===== src/rtl/conv_pkg.sv =====
// conv_pkg: shared types and helpers for the convolution result writer
// Exports state_t (IDLE/CAPTURE/DRAIN), fifo_entry_t (default-width {addr, data}), saturate().
package conv_pkg;
   typedef enum logic [1:0] {IDLE, CAPTURE, DRAIN} state_t;
   localparam int CONV_ADDR_WIDTH = 19;
   localparam int CONV_OUT_WIDTH = 12;
   typedef struct packed {
      logic [CONV_ADDR_WIDTH-1:0] addr;
      logic [CONV_OUT_WIDTH-1:0]  data;
   } fifo_entry_t;
   function automatic logic [31:0] saturate(input logic [31:0] v, input int w);
      return (v >> w) != 0 ? 32'((64'd1 << w) - 64'd1) : v;
   endfunction
endpackage


===== src/rtl/conv_result_writer_sync_fifo.sv =====
// sync_fifo: single-clock FIFO, WIDTH bits x DEPTH entries (power of 2)
// Ports: clk, rst (sync active-high), push/wr_data in, pop in, rd_data (head, 0 when empty), full, empty, count.
// A push while full is accepted only if a pop happens in the same cycle.
module sync_fifo #(
   parameter int WIDTH = 8,
   parameter int DEPTH = 4
) (
   input  logic                     clk,
   input  logic                     rst,
   input  logic                     push,
   input  logic                     pop,
   input  logic [WIDTH-1:0]         wr_data,
   output logic [WIDTH-1:0]         rd_data,
   output logic                     full,
   output logic                     empty,
   output logic [$clog2(DEPTH):0]   count
);
   localparam int AW = $clog2(DEPTH);
   logic [WIDTH-1:0] mem_q [DEPTH];
   logic [WIDTH-1:0] mem_d [DEPTH];
   logic [AW-1:0] wr_q, wr_d, rd_q, rd_d;
   logic [AW:0] cnt_q, cnt_d;
   logic do_push, do_pop;
   always_comb begin
      do_pop = pop && !empty;
      do_push = push && (!full || do_pop);
      mem_d = mem_q;
      if (do_push) mem_d[wr_q] = wr_data;
      wr_d = do_push ? wr_q + AW'(1) : wr_q;
      rd_d = do_pop ? rd_q + AW'(1) : rd_q;
      cnt_d = cnt_q + (AW+1)'(do_push) - (AW+1)'(do_pop);
   end
   always_ff @(posedge clk) begin
      if (rst) begin
         wr_q <= '0;
         rd_q <= '0;
         cnt_q <= '0;
      end else begin
         wr_q <= wr_d;
         rd_q <= rd_d;
         cnt_q <= cnt_d;
      end
      mem_q <= mem_d;
   end
   assign empty = cnt_q == '0;
   assign full = cnt_q == (AW+1)'(DEPTH);
   assign count = cnt_q;
   assign rd_data = empty ? '0 : mem_q[rd_q];
endmodule


===== src/rtl/conv_result_writer.sv =====
// conv_result_writer: crops the convolution border, saturates, and queues writes to a frame buffer
// Ports: i_clk, i_rst (sync active-high); i_start arms one frame; i_val_valid/i_val magnitude stream;
// o_mem_wr_valid/i_mem_wr_ready/o_mem_wr_addr/o_mem_wr_data write port; o_busy, o_frame_done, o_overflow status.
module conv_result_writer
   import conv_pkg::*;
#(
   parameter int N          = 3,
   parameter int DATA_WIDTH = 12,
   parameter int IMG_WIDTH  = 640,
   parameter int IMG_HEIGHT = 480,
   parameter int OUT_WIDTH  = 12,
   parameter int ADDR_WIDTH = 19,
   parameter int FIFO_DEPTH = 4
) (
   input  logic                    i_clk,
   input  logic                    i_rst,
   input  logic                    i_start,
   input  logic                    i_val_valid,
   input  logic [DATA_WIDTH+2:0]   i_val,
   output logic                    o_mem_wr_valid,
   input  logic                    i_mem_wr_ready,
   output logic [ADDR_WIDTH-1:0]   o_mem_wr_addr,
   output logic [OUT_WIDTH-1:0]    o_mem_wr_data,
   output logic                    o_busy,
   output logic                    o_frame_done,
   output logic                    o_overflow
);
   localparam int CW = $clog2(IMG_WIDTH);
   localparam int RW = $clog2(IMG_HEIGHT);
   localparam int FW = $clog2(FIFO_DEPTH);
   typedef struct packed {
      logic [ADDR_WIDTH-1:0] addr;
      logic [OUT_WIDTH-1:0]  data;
   } entry_t;
   state_t state_q, state_d;
   logic [CW-1:0] col_q, col_d;
   logic [RW-1:0] row_q, row_d;
   logic [ADDR_WIDTH-1:0] addr_q, addr_d;
   logic ovf_q, ovf_d;
   logic accept, keep, last, eol, clear, push, pop, full, empty;
   logic [OUT_WIDTH-1:0] sat_val;
   logic [FW:0] count;
   entry_t head;
   sync_fifo #(.WIDTH($bits(entry_t)), .DEPTH(FIFO_DEPTH)) u_fifo (
      .clk(i_clk),
      .rst(i_rst),
      .push(push),
      .pop(pop),
      .wr_data({addr_q, sat_val}),
      .rd_data(head),
      .full(full),
      .empty(empty),
      .count(count)
   );
   always_ff @(posedge i_clk) begin
      if (i_rst) begin
         state_q <= IDLE;
         col_q <= '0;
         row_q <= '0;
         addr_q <= '0;
         ovf_q <= 1'b0;
      end else begin
         state_q <= state_d;
         col_q <= col_d;
         row_q <= row_d;
         addr_q <= addr_d;
         ovf_q <= ovf_d;
      end
   end
   always_comb begin
      state_d = state_q == IDLE    ? (i_start ? CAPTURE : IDLE) :
                state_q == CAPTURE ? (last ? DRAIN : CAPTURE) :
                                     (count == '0 ? IDLE : DRAIN);
   end
   // The address advances on every kept sample, even a dropped one, so later writes stay in place.
   always_comb begin
      accept = state_q == CAPTURE && i_val_valid;
      eol = col_q == CW'(IMG_WIDTH - 1);
      keep = accept && row_q >= RW'(N - 1) && col_q >= CW'(N - 1);
      last = accept && eol && row_q == RW'(IMG_HEIGHT - 1);
      clear = state_q == IDLE && i_start;
      push = keep && (!full || pop);
      sat_val = OUT_WIDTH'(saturate(32'(i_val), OUT_WIDTH));
      col_d = clear ? '0 : accept ? (eol ? '0 : col_q + CW'(1)) : col_q;
      row_d = clear ? '0 : accept && eol ? row_q + RW'(1) : row_q;
      addr_d = clear ? '0 : keep ? addr_q + ADDR_WIDTH'(1) : addr_q;
      ovf_d = !clear && (ovf_q || (keep && !push));
   end
   always_comb begin
      o_mem_wr_valid = !empty;
      pop = o_mem_wr_valid && i_mem_wr_ready;
      o_mem_wr_addr = head.addr;
      o_mem_wr_data = head.data;
      o_busy = state_q != IDLE;
      o_frame_done = state_q == DRAIN && count == '0;
      o_overflow = ovf_q;
   end
endmodule


===== config.mk =====
export PLATFORM = asap7
export DESIGN_NAME = conv_result_writer
export DESIGN_NICKNAME = d
export VERILOG_FILES = /design/src/rtl/conv_pkg.sv /design/src/rtl/conv_result_writer_sync_fifo.sv /design/src/rtl/conv_result_writer.sv
export SDC_FILE = /design/constraint.sdc
export NUM_CORES = 1
export LEC_CHECK = 0
export BUFFER_PORTS_ARGS = -buffer_cell BUFx3_ASAP7_75t_R
export CAP_MARGIN = 20
export CORE_UTILIZATION = 50
export CORNER = TC
export DETAILED_ROUTE_END_ITERATION = 16
export PLACE_DENSITY_LB_ADDON = 0.15
export REMOVE_ABC_BUFFERS = 1
export SYNTH_ARGS = -nofsm -noshare
export SYNTH_HDL_FRONTEND = slang
export SYNTH_SLANG_ARGS = --single-unit

===== constraint.sdc =====
# times in ps, capacitances in fF
create_clock -name i_clk -period 340 [get_ports i_clk]
set_input_delay 68 -clock i_clk [delete_from_list [all_inputs] [get_ports i_clk]]
set_output_delay 68 -clock i_clk [all_outputs]
set_load 10 [all_outputs]

* Yosys cells after proc, flatten, opt, wreduce, memory -nomap -nowiden
Index checks and enable logic that the tools add are counted.
** Word-level totals
- Flip-flop bits (word level) :: 172
- Bits in latches :: 0
- RAM bits :: 0
- ROM bits :: 0
- Input port bits :: 20
- Output and inout port bits :: 35
- Word-level logic and storage cells :: 71
- Memories :: 0
** Operators by class
- $add $sub $neg :: 7
- Multipliers :: 0
- Div/mod/pow operators :: 0
- Magnitude comparators :: 5
- Equal/unequal tests :: 5
- Shifts and indexed selects :: 0
- Multiplexer cells :: 14
- Bitwise operators :: 2
- Reductions and logical operators :: 26
** Operators by type and width (number)
- $bwmux W124 :: 1
- $mux W31 :: 4
- $bmux W31 S2 :: 1
- $demux W31 S2 :: 1
- $reduce_bool A32 Y1 :: 1
- $add A19 B1 Y19 const B :: 1
- $logic_and A1 B1 Y1 :: 14
- $mux W12 :: 1
- $add A10 B1 Y10 const B :: 1
- $eq A10 B10 Y1 const B :: 1
- $ge A10 B2 Y1 const B :: 1
- $mux W10 :: 1
- $add A9 B1 Y9 const B :: 1
- $eq A9 B9 Y1 const B :: 1
- $ge A9 B2 Y1 const B :: 1
- $mux W2 :: 4
- $ge A3 B3 Y1 const B :: 2
- $not A2 Y3 :: 2
- $add A2 B1 Y2 const B :: 2
- $logic_not A1 Y1 :: 4
- $add A3 B1 Y3 :: 1
- $eq A3 B3 Y1 const B :: 1
- $logic_not A3 Y1 :: 1
- $logic_or A1 B1 Y1 :: 3
- 8 further kinds :: 8

* Logic depth before layout (Yosys ltp)
Gate-level depths: netlist of the first run.
- Word-level depth :: 9
- Depth in mapped cells :: 11
- Depth with buffers taken out :: 9

* Cells and area by module
A second synthesis of the first run with hierarchy kept.
** Unflattened totals
- Cell total of the unflattened synthesis :: 947
- Area, all modules :: 121.029 um2
** Modules (own cells, without submodules)
- sync_fifo :: instances 1, cells each 698, area each 89.915 um2, sequential area each 38.200 um2
- conv_result_writer :: instances 1, cells each 249, area each 31.114 um2, sequential area each 11.956 um2

* Worst setup path before layout of the first run
No wires, ideal clock.
- Path type :: register to register
- Start point :: register row_q[8]
- End point :: register u_fifo.cnt_q[2], in the netlist u_fifo.count[2]
- Setup time :: 18.1 ps
- Data arrival time :: 334.9 ps
- Data required time :: 321.9 ps
- Slack :: -13.0 ps
- Stages on the path, launching flop included :: 11
- Buffers on the path :: 1
- Clock period less this slack :: 353.0 ps
- Path through :: DFFHQNx1 > AND4x1 > AOI211x1 > NAND2x1 > BUFx2 > OR3x1 > INVx1 > FAx1 > XNOR2x2 > XNOR2x2 > AND2x2
** Between the ends
- Longest elaborated chain between the ends :: 7
** RTL lines
- start: declaration :: line conv_result_writer.sv:37 : logic [RW-1:0] row_q, row_d;
- start signal: assignment :: line conv_result_writer.sv:65 : row_q <= row_d;
- $ge A9 B2 Y1 :: line conv_result_writer.sv:79 : keep = accept && row_q >= RW'(N - 1) && col_q >= CW'(N - 1);
- $logic_and A1 B1 Y1 (2 in series) :: line conv_result_writer.sv:79
- $logic_and A1 B1 Y1 :: line conv_result_writer.sv:82 : push = keep && (!full || pop);
- $logic_and A1 B1 Y1 :: line conv_result_writer_sync_fifo.sv:26 : do_push = push && (!full || do_pop);
- $add A3 B1 Y3 :: line conv_result_writer_sync_fifo.sv:31 : cnt_d = cnt_q + (AW+1)'(do_push) - (AW+1)'(do_pop);
- $sub A3 B1 Y3 :: line conv_result_writer_sync_fifo.sv:31
- end signal: assignment :: line conv_result_writer_sync_fifo.sv:41 : cnt_q <= cnt_d;
- end: declaration :: line conv_result_writer_sync_fifo.sv:22 : logic [AW:0] cnt_q, cnt_d;
No other way between the ends.
A chain may end at the register's enable or synchronous reset.

* Final worst setup path of the first run
- Start point :: register u_fifo.rd_q[0]
- End point :: output o_mem_wr_addr[0]
** Between the ends
- Longest elaborated chain between the ends :: 5
** RTL lines
- start: declaration :: line conv_result_writer_sync_fifo.sv:21 : logic [AW-1:0] wr_q, wr_d, rd_q, rd_d;
- start signal: assignment :: line conv_result_writer_sync_fifo.sv:40 : rd_q <= rd_d;
- $not A2 Y3 (not written as such) :: line conv_result_writer_sync_fifo.sv:48 : assign rd_data = empty ? '0 : mem_q[rd_q];
- $bmux W31 S2 :: line conv_result_writer_sync_fifo.sv:48
- $mux W31 (not written as such) (2 in series) :: line conv_result_writer_sync_fifo.sv:48
- $mux W31 :: line conv_result_writer_sync_fifo.sv:48
- end: declaration :: line conv_result_writer.sv:22 : output logic [ADDR_WIDTH-1:0] o_mem_wr_addr,
No other way between the ends. The select of a mux whose other input is x is not followed.

==> metrics.csv, run 1 <==
stage,metric,value,unit
floorplan,fp.dieArea,309.9,um^2
setup_path,slowest_stage,DFFHQNx3,
setup_path,regToRegStartpoint,row_q[2],
run_status,outcome,"complete, but fails checks",
cts,cts_made_buffers,17,
power,vdd_drop_max,8.435,mV
setup_path,cpMostUsedCell,BUFx12f,
global_route,grt_pass1_wl,3625,um
hold_path,min_path_cells,3,
timing,rsz0062_at_grt,yes,
route,routed_via_density,7.110,
yosys,synthTopCellsByArea,"DFFHQNx1, OA21x2, NAND2x1, OA211x2, AOI21x1",
setup_path,crit_path_cell_trace,BUFx12f -> BUFx12f -> NAND2x1 -> OA211x2 -> OA21x2 -> BUFx6f,
setup_path,r2r_setup_slack,17,ps
hold_path,worstHoldStart,i_rst,
setup_path,crit_cells,6,
global_route,overflow,0,
timing,fmax,2.639,GHz
timing,relSlewSlack,71.01,%
global_route,grt_pass1_vias,7333,
cts,cts_max_path_buffers,2,
route,drt_wl_total,2286,um
route,drc,0,
run_status,violations,negative setup slack,
final_layout,layout_commonest_cell,DFFHQNx1,
setup_path,max_stage_delay,75,ps
power,p_int,1.377,mW
timing,fin_skew,7.028,ps
timing,worst_slew_pin_slew,92.77,ps
power,seqPwrFrac,28.8,%
final_layout,antennaDiodeCount,0,
floorplan,die_h,17.61,um
final_layout,area_growth,14.24,%
setup_path,path_max_fanout,19,
floorplan,start_util,50.88,%
floorplan,num_io_pins,55,
hold_path,whs_endpoint,u_fifo.count[1],
cts,clkSinkCount,172,
placement,numPortBuffers,54,
yosys,synth_cell_types,35,
timing,slew_violations,0,
setup_path,r2r_cells,9,
floorplan,die_width,17.61,um
power,pwr_density_cell,15440,mW/mm^2
power,combPwrFrac,45.2,%
setup_path,cp.arrival,311,ps
yosys,synth_seq_area_share,41.19,%
yosys,syn_area_per_cell,0.1302,um^2
power,pwr-share-clk,26.1,%
run,maxCapViolations,0,
route,wl_per_cell,2.034,um
setup_path,timing.rr.end,u_fifo.count[2],
global_route,grt_start_max_net_pins,48,
setup_path,cpLargestDelayFamily,flip-flops,
cts,tritoncts,built,
power,switching_share,35.88,%
floorplan,core-area,239.3,um^2
placement,dpl.hpwl,1364,um
timing,setup_viol,32,
route,drtAntennaViolNets,0,
setup_path,cp-start-kind,flop,
final_layout,finish.utilization,58.12,%
timing,fin_ws,-38.87,ps
setup_path,criticalPathCategory,flop to primary output,
final_layout,drive_above_1_share,46.93,%
yosys,ys_ff_latch,172,
cts,clkLatencyLatePin,87,ps
yosys,ys_warn_count,1,
setup_path,required,272,ps
hold_path,worstHoldPathType,input pin to flop,
cts,cts-root-buf,BUFx4,
final_layout,layout_common_cells,"DFFHQNx1, NAND2x1, OA21x2, INVx1, AND2x2",
yosys,synth_top_area_share,41.19,%
setup_path,cp-end-kind,primary output,
timing,finalCritPeriodShare,111.4,%
global_route,grt_usage,9.189,%
power,power.net_switching,0.7706,mW
final_layout,nets,1019,
yosys,synth_area_leader_cell,DFFHQNx1,
floorplan,fp-row-count,57,
power,p_leak,156.1,nW
cts,htree_num_levels,4,
timing,hold_violations,0,
placement,detailedPlace.worstSlack,14.14,ps
setup_path,path_buf_inv,3,
yosys,synth_area,121.8,um^2
route,drt-initial-drc-count,170,
yosys,syn_inst,935,
placement,gp_congestion,0.5386,
route,drt_first_pass_iters,4,
route,vias,7992,
timing,fin_crit,378.9,ps
cts,clkTransAtPathRegs,17,ps
==> cell type report <==
type,count,area (um^2)
Inverter,83,3.660
Timing Repair Buffer,123,14.89
Tap cell,114,3.324
Clock buffer,26,5.322
Fill cell,1253,100.2
Sequential cell,172,50.18
Multi-Input combinational cell,601,61.28
Clock inverter,5,0.4520
==> through the flow <==
| stage | instances | hold slack (ps) | area (um^2) | setup TNS (ps) | power (mW) |
|---|---|---|---|---|---|
| after global routing | 1124 | 0.3492 | 139.1 | -1438 | 2.195 |
| after detailed placement | 1075 | 65.28 | 128.1 | 0 | 1.405 |
| after floorplan | 856 | 63.50 | 114.8 | -14513 | 1.218 |
| final | 1124 | 6.570 | 139.1 | -1082 | 2.148 |
| after global placement | 1075 | 65.40 | 128.1 | 0 | 1.405 |
| after CTS | 1122 | 4.483 | 138.6 | -1035 | 2.151 |
==> cell usage after synthesis <==
cell and n:
NOR3x1 1, AOI211x1 2, OA21x2 100, AND3x4 1
BUFx12f 3, OR3x1 24, NAND2x1 114, OR4x1 18
XNOR2x2 5, AO211x2 1, NOR2x1 4, AO21x2 1
AND2x2 77, OR2x2 46, DFFHQNx1 172, OR4x2 1
AND3x1 29, AND3x2 1, XOR2x2 11, BUFx6f 3
OA211x2 66, BUFx2 52, OR5x1 9, BUFx3 18
AO31x2 1, NAND3x1 1, NOR2x2 2, INVx1 83
AOI21x1 61, AO21x1 1, OAI21x1 17, AND4x1 5
AND4x2 1, BUFx4f 3, FAx1 1
==> power groups by stage <==
stage	clock network (mW)	logic (mW)	registers (mW)
final	0.560	0.970	0.618
after global routing	0.583	0.996	0.617
after CTS	0.562	0.970	0.618
after detailed placement	0	0.765	0.640
after global placement	0	0.764	0.640
after floorplan	0	0.538	0.681
==> registers in the layout, indices dropped and copies added, names as in the netlist <==
name,count
addr_q,19
state_q,2
u_fifo.wr_q,2
col_q,10
u_fifo.count,3
row_q,9
o_overflow,1
u_fifo.rd_q,2
u_fifo.mem_q,124
==> per-layer routing <==
layer  vias up  global-route usage, %  routed length (um)
M4          36                  2.403                 142
M2        4443                  21.98                 987
M1        3231                      -                   -
M6           0                      0                   0
M5           0                  1.720                  29
M3         282                  18.60                1126
M7           -                      0                   0
==> how the worst max path moves through the flow <==
| stage | from | end |
|---|---|---|
| 2_1_floorplan | u_fifo.rd_q[0] | o_mem_wr_data[0] |
| 3_3_place_gp | i_mem_wr_ready | u_fifo.count[2] |
| 3_5_place_dp | i_mem_wr_ready | u_fifo.count[2] |
| 4_1_cts | u_fifo.rd_q[0] | o_mem_wr_addr[17] |
| 5_1_grt | u_fifo.rd_q[0] | o_mem_wr_addr[12] |
| 6_report | u_fifo.rd_q[0] | o_mem_wr_addr[0] |
==> timing repair <==
action | CTS | global route
hold endpoints to repair | 2 | 0
endpoints found under the setup margin | 32 | 34
gates cloned | 4 | 1
hold buffers | 1 | 0
setup buffers | 11 | 1
gates resized for setup | 94 | 7
pin swaps | 1 | 2
==> cells by family after synthesis <==
logic type               Yosys count  synth area share (%)
AND/OR/NAND/NOR                  334                 24.86
adder cells (fa/ha/maj)            1                0.1676
flip-flops                       172                 41.19
buffers and inverters            162                 8.681
AO/OA/AOI/OAI                    250                 23.00
XOR/XNOR                          16                 2.107
==> worst reg2reg max path: stages, from the launching register on <==
cell and delay (ps):
DFFHQNx1 60, AND4x1 43, AOI211x1 34, NAND2x1 26, OR3x1 23, INVx1 12, FAx1 24, XNOR2x2 41
XNOR2x2 28, AND2x2 19
Power figures use the tool's default switching activity.
==> run 2, diff against run 1 <==
==> constraint.sdc (replaced) <==
# times in ps, capacitances in fF
create_clock -name i_clk -period 340 [get_ports i_clk]
set_input_delay 17 -clock i_clk [delete_from_list [all_inputs] [get_ports i_clk]]
set_output_delay 17 -clock i_clk [all_outputs]
set_load 10 [all_outputs]
==> metrics.csv, run 2 (same netlist as run 1, synthesis figures left out) <==
stage,metric,value,unit,change
run_status,outcome,"complete, but fails checks",,unchanged
run_status,violations,negative setup slack,,unchanged
timing,fin_ws,-13.82,ps,was -38.87 ps
route,dr_wl_m3,1117,um,was 1126 um
setup_path,required,323,ps,was 272 ps
final_layout,reg_top3,"u_fifo.mem_q (124), addr_q (19), col_q (10)",,unchanged
timing,setup_viol,17,,was 32
placement,dpl.hpwl,1388,um,was 1364 um
final_layout,area_growth,14.81,%,was 14.24%
global_route,grt_usage,8.922,%,was 9.189%
floorplan,fp.dieArea,309.9,um^2,unchanged
route,drt_first_pass_iters,3,,was 4
global_route,grt_pass1_wl,3560,um,was 3625 um
setup_path,path_max_fanout,38,,was 19
final_layout,multi_input_area,61.86,um^2,was 61.28 um^2
cts,clkLatencyLatePin,86,ps,was 87 ps
route,drc,0,,unchanged
power,power.net_switching,0.7695,mW,was 0.7706 mW
floorplan,die_width,17.61,um,unchanged
power,pwr-share-clk,27.5,%,was 26.1%
timing,slew_violations,0,,unchanged
timing,worst_slew_pin_slew,105.0,ps,was 92.77 ps
power,p_leak,153.9,nW,was 156.1 nW
power,combPwrFrac,41.7,%,was 45.2%
final_layout,largest_register_ffs,124,,unchanged
final_layout,final_area,139.8,um^2,was 139.1 um^2
hold_path,worstHoldPathType,input pin to flop,,unchanged
cts,cts_made_buffers,17,,unchanged
timing,hold_violations,0,,unchanged
route,wl_m2,958,um,was 987 um
global_route,overflow,0,,unchanged
final_layout,nets,1047,,was 1019
final_layout,drive_above_1_share,49.37,%,was 46.93%
power,switching_share,38.36,%,was 35.88%
placement,detailedPlace.worstSlack,17.61,ps,was 14.14 ps
setup_path,crit_path_cell_trace,BUFx6f -> NAND2x1 -> OA211x2 -> OA21x2 -> BUFx4f,,was BUFx12f -> BUFx12f -> NAND2x1 -> OA211x2 -> OA21x2 -> BUFx6f
timing,fin_crit,353.8,ps,was 378.9 ps
cts,clkTransAtPathRegs,18,ps,was 17 ps
route,vias,8063,,was 7992
power,seqPwrFrac,30.8,%,was 28.8%
floorplan,num_io_pins,55,,unchanged
final_layout,stdcell_count,1153,,was 1124
final_layout,regArea,50.18,um^2,unchanged
setup_path,cp-start-kind,flop,,unchanged
cts,cts_max_path_buffers,2,,unchanged
placement,place_area,128.3,um^2,was 128.1 um^2
power,pwr_density_cell,14350,mW/mm^2,was 15440 mW/mm^2
setup_path,criticalPathCategory,flop to primary output,,unchanged
route,routed_via_density,6.993,,was 7.110
timing,fmax,2.826,GHz,was 2.639 GHz
run,maxCapViolations,0,,unchanged
cts,htree_num_levels,4,,unchanged
setup_path,cp.arrival,337,ps,was 311 ps
setup_path,cp-end-kind,primary output,,unchanged
floorplan,start_util,50.88,%,unchanged
setup_path,path_buf_inv,2,,was 3
timing,relSlewSlack,67.20,%,was 71.01%
final_layout,fill_cells,1218,,was 1253
timing,fin_skew,6.482,ps,was 7.028 ps
power,power.total,2.006,mW,was 2.148 mW
power,vdd_drop_max,5.782,mV,was 8.435 mV
setup_path,cpLargestDelayFamily,flip-flops,,unchanged
timing,rsz0062_at_grt,yes,,unchanged
route,wl_m4,137,um,was 142 um
floorplan,die_h,17.61,um,unchanged
floorplan,fp-row-count,57,,unchanged
timing,finalCritPeriodShare,104.1,%,was 111.4%
cts,cts-root-buf,BUFx4,,unchanged
placement,numPortBuffers,54,,unchanged
final_layout,regMostFlops,u_fifo.mem_q,,unchanged
final_layout,layout_common_cells,"DFFHQNx1, NAND2x1, OA21x2, INVx1, BUFx3",,"was DFFHQNx1, NAND2x1, OA21x2, INVx1, AND2x2"
final_layout,layout_commonest_cell,DFFHQNx1,,unchanged
route,drtAntennaViolNets,0,,unchanged
setup_path,slowest_stage,DFFHQNx3,,unchanged
global_route,grt_pass1_vias,7419,,was 7333
cts,clkSinkCount,172,,unchanged
placement,dp.cells,1078,,was 1075
final_layout,finish.utilization,58.41,%,was 58.12%
route,drt_wl_total,2248,um,was 2286 um
global_route,grt_start_max_net_pins,51,,was 48
route,wl_per_cell,1.950,um,was 2.034 um
power,p_int,1.236,mW,was 1.377 mW
placement,gp_congestion,0.5298,,was 0.5386
final_layout,antennaDiodeCount,0,,unchanged
route,drt-initial-drc-count,142,,was 170
floorplan,core-area,239.3,um^2,unchanged
cts,tritoncts,built,,unchanged
setup_path,max_stage_delay,81,ps,was 75 ps
==> run 2: cell types whose count changed in the layout (fill, tap and decap cells not counted), sizes merged <==
cell     before  now
BUF         149  172
INV          88   92
CKINVDC       0    2
==> run 2: final timing paths <==
kind	startpoint	end	slack, ps	cells past startpoint
setup / recovery	u_fifo.rd_q[0]	o_mem_wr_addr[6]	-14	5
hold / removal	i_rst	state_q[1]	4	6
setup reg to reg	row_q[2]	u_fifo.count[2]	17	9
hold reg to reg	u_fifo.mem_q[76]	u_fifo.mem_q[76]	65	2
==> run 2: worst min-delay path: stages <==
cell and delay [ps]:
BUFx2 13, BUFx2 15, BUFx2 16, BUFx3 14
BUFx2 18, NOR2x1 11
==> run 2: routing by layer <==
layer,up-vias,part of all wire (%),global-route usage (%)
M2,4431,43,20.78
M3,302,50,18.46
M4,42,6.1,2.237
M1,3288,-,-
M6,0,0,0
M5,0,1.6,1.865
M7,-,0,0
==> run 2: final cells by class <==
| cell class | count | area share, % |
|---|---|---|
| inverter | 83 | 2.607 |
| timing repair buffer | 151 | 10.49 |
| clock inverter | 11 | 1.116 |
| clock buffer | 21 | 3.264 |
| sequential | 172 | 35.90 |
| tap | 114 | 2.378 |
| multi-input combinational | 601 | 44.25 |
==> run 2: stage by stage <==
step / TNS, ps / hold WS [ps]
finish: -104.1 / 3.946
global route: -305.1 / 2.512
CTS: -60.24 / 2.446
detailed placement: 0 / 31.48
global placement: 0 / 30.63
floorplan: -12932 / 12.50
==> run 2: what timing repair did <==
| action | in CTS | in global routing |
|---|---|---|
| gates resized for setup | 5 | 49 |
| hold endpoints to repair | 58 | 0 |
| cloned | 1 | 1 |
| setup buffers | 0 | 6 |
| pin swaps | 0 | 20 |
| hold buffers | 36 | 0 |
| setup endpoints to repair | 24 | 31 |
==> run 2: power groups by stage <==
stage	sequential (mW)	clock (mW)	combinational, mW
finish	0.618	0.552	0.836
global route	0.618	0.575	0.857
CTS	0.620	0.557	0.780
detailed placement	0.639	0	0.763
global placement	0.639	0	0.762
floorplan	0.681	0	0.538
==> run 3, diff against run 2 <==
- CTS_BUF_LIST: not set -> BUFx8_ASAP7_75t_R BUFx16f_ASAP7_75t_R
==> metrics.csv, run 3 (same netlist as run 1, synthesis figures left out) <==
stage,metric,value,unit,change
cts,clkSinkCount,172,,unchanged
setup_path,cp.arrival,342,ps,was 337 ps
timing,slew_violations,0,,unchanged
cts,tritoncts,built,,unchanged
timing,hold_violations,0,,unchanged
cts,htree_num_levels,4,,unchanged
run,maxCapViolations,0,,unchanged
placement,numPortBuffers,54,,unchanged
global_route,grt_start_max_net_pins,77,,was 51
global_route,busiest_layer,M2,,unchanged
timing,holdWs,0.4557,ps,was 3.946 ps
floorplan,fp-row-count,57,,unchanged
final_layout,regArea,50.18,um^2,unchanged
timing,relSlewSlack,60.68,%,was 67.20%
global_route,grtUsagem3,18.20,%,was 18.46%
final_layout,multi_input_area,62.10,um^2,was 61.86 um^2
setup_path,cp-start-kind,flop,,unchanged
route,drtAntennaViolNets,0,,unchanged
final_layout,layout_commonest_cell,DFFHQNx1,,unchanged
run_status,outcome,"complete, but fails checks",,unchanged
final_layout,finish.utilization,58.47,%,was 58.41%
global_route,grt_use_m2,20.77,%,was 20.78%
final_layout,fill_cells,1215,,was 1218
setup_path,required,323,ps,about the same
hold_path,worstHoldPathType,input pin to flop,,unchanged
power,p_leak,155.0,nW,was 153.9 nW
final_layout,nets,1029,,was 1047
setup_path,cp-end-kind,primary output,,unchanged
setup_path,path_max_fanout,50,,was 38
placement,dp.cells,1078,,unchanged
timing,fin_crit,359.3,ps,was 353.8 ps
timing,finalCritPeriodShare,105.7,%,was 104.1%
placement,gp_congestion,0.5298,,unchanged
route,drt_first_pass_iters,2,,was 3
route,drt-initial-drc-count,111,,was 142
route,wl_per_cell,1.958,um,was 1.950 um
setup_path,criticalPathCategory,flop to primary output,,unchanged
floorplan,die_width,17.61,um,unchanged
timing,rsz0062_at_grt,yes,,unchanged
global_route,grt_usage,8.870,%,was 8.922%
placement,dpl.hpwl,1388,um,unchanged
cts,cts_max_path_buffers,2,,unchanged
final_layout,largest_register_ffs,124,,unchanged
timing,fin_skew,13.61,ps,was 6.482 ps
floorplan,num_io_pins,55,,unchanged
final_layout,drive_above_1_share,48.78,%,was 49.37%
timing,worst_slew_pin_slew,125.8,ps,was 105.0 ps
floorplan,fp.dieArea,309.9,um^2,unchanged
timing,fin_ws,-19.29,ps,was -13.82 ps
cts,cts_made_buffers,17,,unchanged
route,drt_wl_total,2222,um,was 2248 um
cts,clkTransAtPathRegs,15,ps,was 18 ps
power,pwr_density_cell,15040,mW/mm^2,was 14350 mW/mm^2
final_layout,antennaDiodeCount,0,,unchanged
global_route,grt_pass1_wl,3536,um,was 3560 um
route,vias,8036,,was 8063
timing,fmax,2.783,GHz,was 2.826 GHz
cts,cts-root-buf,BUFx8,,was BUFx4
setup_path,r2r_setup_slack,14,ps,was 17 ps
route,routed_via_density,7.080,,was 6.993
floorplan,start_util,50.88,%,unchanged
final_layout,area_growth,14.92,%,was 14.81%
final_layout,stdcell_count,1135,,was 1153
final_layout,layout_common_cells,"DFFHQNx1, OA21x2, NAND2x1, BUFx3, INVx1",,"was DFFHQNx1, NAND2x1, OA21x2, INVx1, BUFx3"
floorplan,core-area,239.3,um^2,unchanged
floorplan,die_h,17.61,um,unchanged
run_status,violations,negative setup slack,,unchanged
global_route,grt_pass1_vias,7358,,was 7419
route,drc,0,,unchanged
global_route,overflow,0,,unchanged
timing,totalNegativeSetupSlack,-106.8,ps,was -104.1 ps
timing,setup_viol,9,,was 17
final_layout,reg_top3,"u_fifo.mem_q (124), addr_q (19), col_q (10)",,unchanged
cts,clkLatencyLatePin,84,ps,was 86 ps
setup_path,r2r_cells,9,,unchanged
power,vdd_drop_max,7.669,mV,was 5.782 mV
global_route,grtUsagem4,2.378,%,was 2.237%
hold_path,min_path_cells,4,,was 6
final_layout,regMostFlops,u_fifo.mem_q,,unchanged
[run 3: cell types whose count changed in the layout (fill, tap and decap cells not counted), moves of 2 or more]
cell / previous run / this run
BUFx4f: 21 / 13
BUFx3: 78 / 85
BUFx8: 0 / 2
NAND2x1: 100 / 96
BUFx16f: 1 / 19
BUFx2: 36 / 23
BUFx10: 19 / 0
NAND2x2: 14 / 18
BUFx6f: 13 / 9
[run 3: repair_timing]
item                                    in CTS  in global routing
hold endpoints to repair                    41                  1
setup buffers                                0                  1
gates cloned                                 0                  1
resized for setup                            1                 36
endpoints found under the setup margin      10                 27
hold buffers                                22                  1
pin swaps                                    0                 27
[run 3: metrics by stage]
stage | cell area (um^2) | setup WS [ps] | power (mW)
finish | 139.9 | -19.29 | 2.105
global route | 139.9 | -7.991 | 2.151
CTS | 137.7 | -2.364 | 2.077
detailed placement | 128.3 | 17.61 | 1.402
global placement | 128.3 | 21.71 | 1.401
floorplan | 114.8 | -257.1 | 1.218
[run 3: layout make-up]
type | count | area share, %
inverters | 83 | 2.594
well taps | 114 | 2.375
repair buffers | 133 | 9.262
clock inverters | 12 | 1.156
multi-input cells | 601 | 44.37
flip-flops and latches | 172 | 35.86
clock buffers | 20 | 4.376
[run 3: critical path, stage by stage (launching register included)]
cell and delay, ps:
DFFHQNx3 81, BUFx12f 31, NAND2x1 33, OA211x2 31, OA21x2 22, BUFx3 30
[run 3: path summary, 6_finish.rpt]
check                       to             start
max reg2reg    u_fifo.count[2]          row_q[2]
max           o_mem_wr_data[1]    u_fifo.rd_q[0]
min reg2reg   u_fifo.mem_q[76]  u_fifo.mem_q[76]
min          u_fifo.mem_q[101]          i_val[8]
[run 3: metal layers]
metal | vias to the layer above | routed length [um]
M3 | 318 | 1103
M1 | 3252 | -
M7 | - | 0
M2 | 4425 | 930
M6 | 0 | 0
M4 | 41 | 152
M5 | 0 | 35
[run 3: where the power goes]
| part | internal (mW) | total, mW | switching [mW] |
|---|---|---|---|
| combinational | 0.299 | 0.802 | 0.503 |
| sequential | 0.615 | 0.623 | 0.00759 |
| clock | 0.402 | 0.679 | 0.277 |
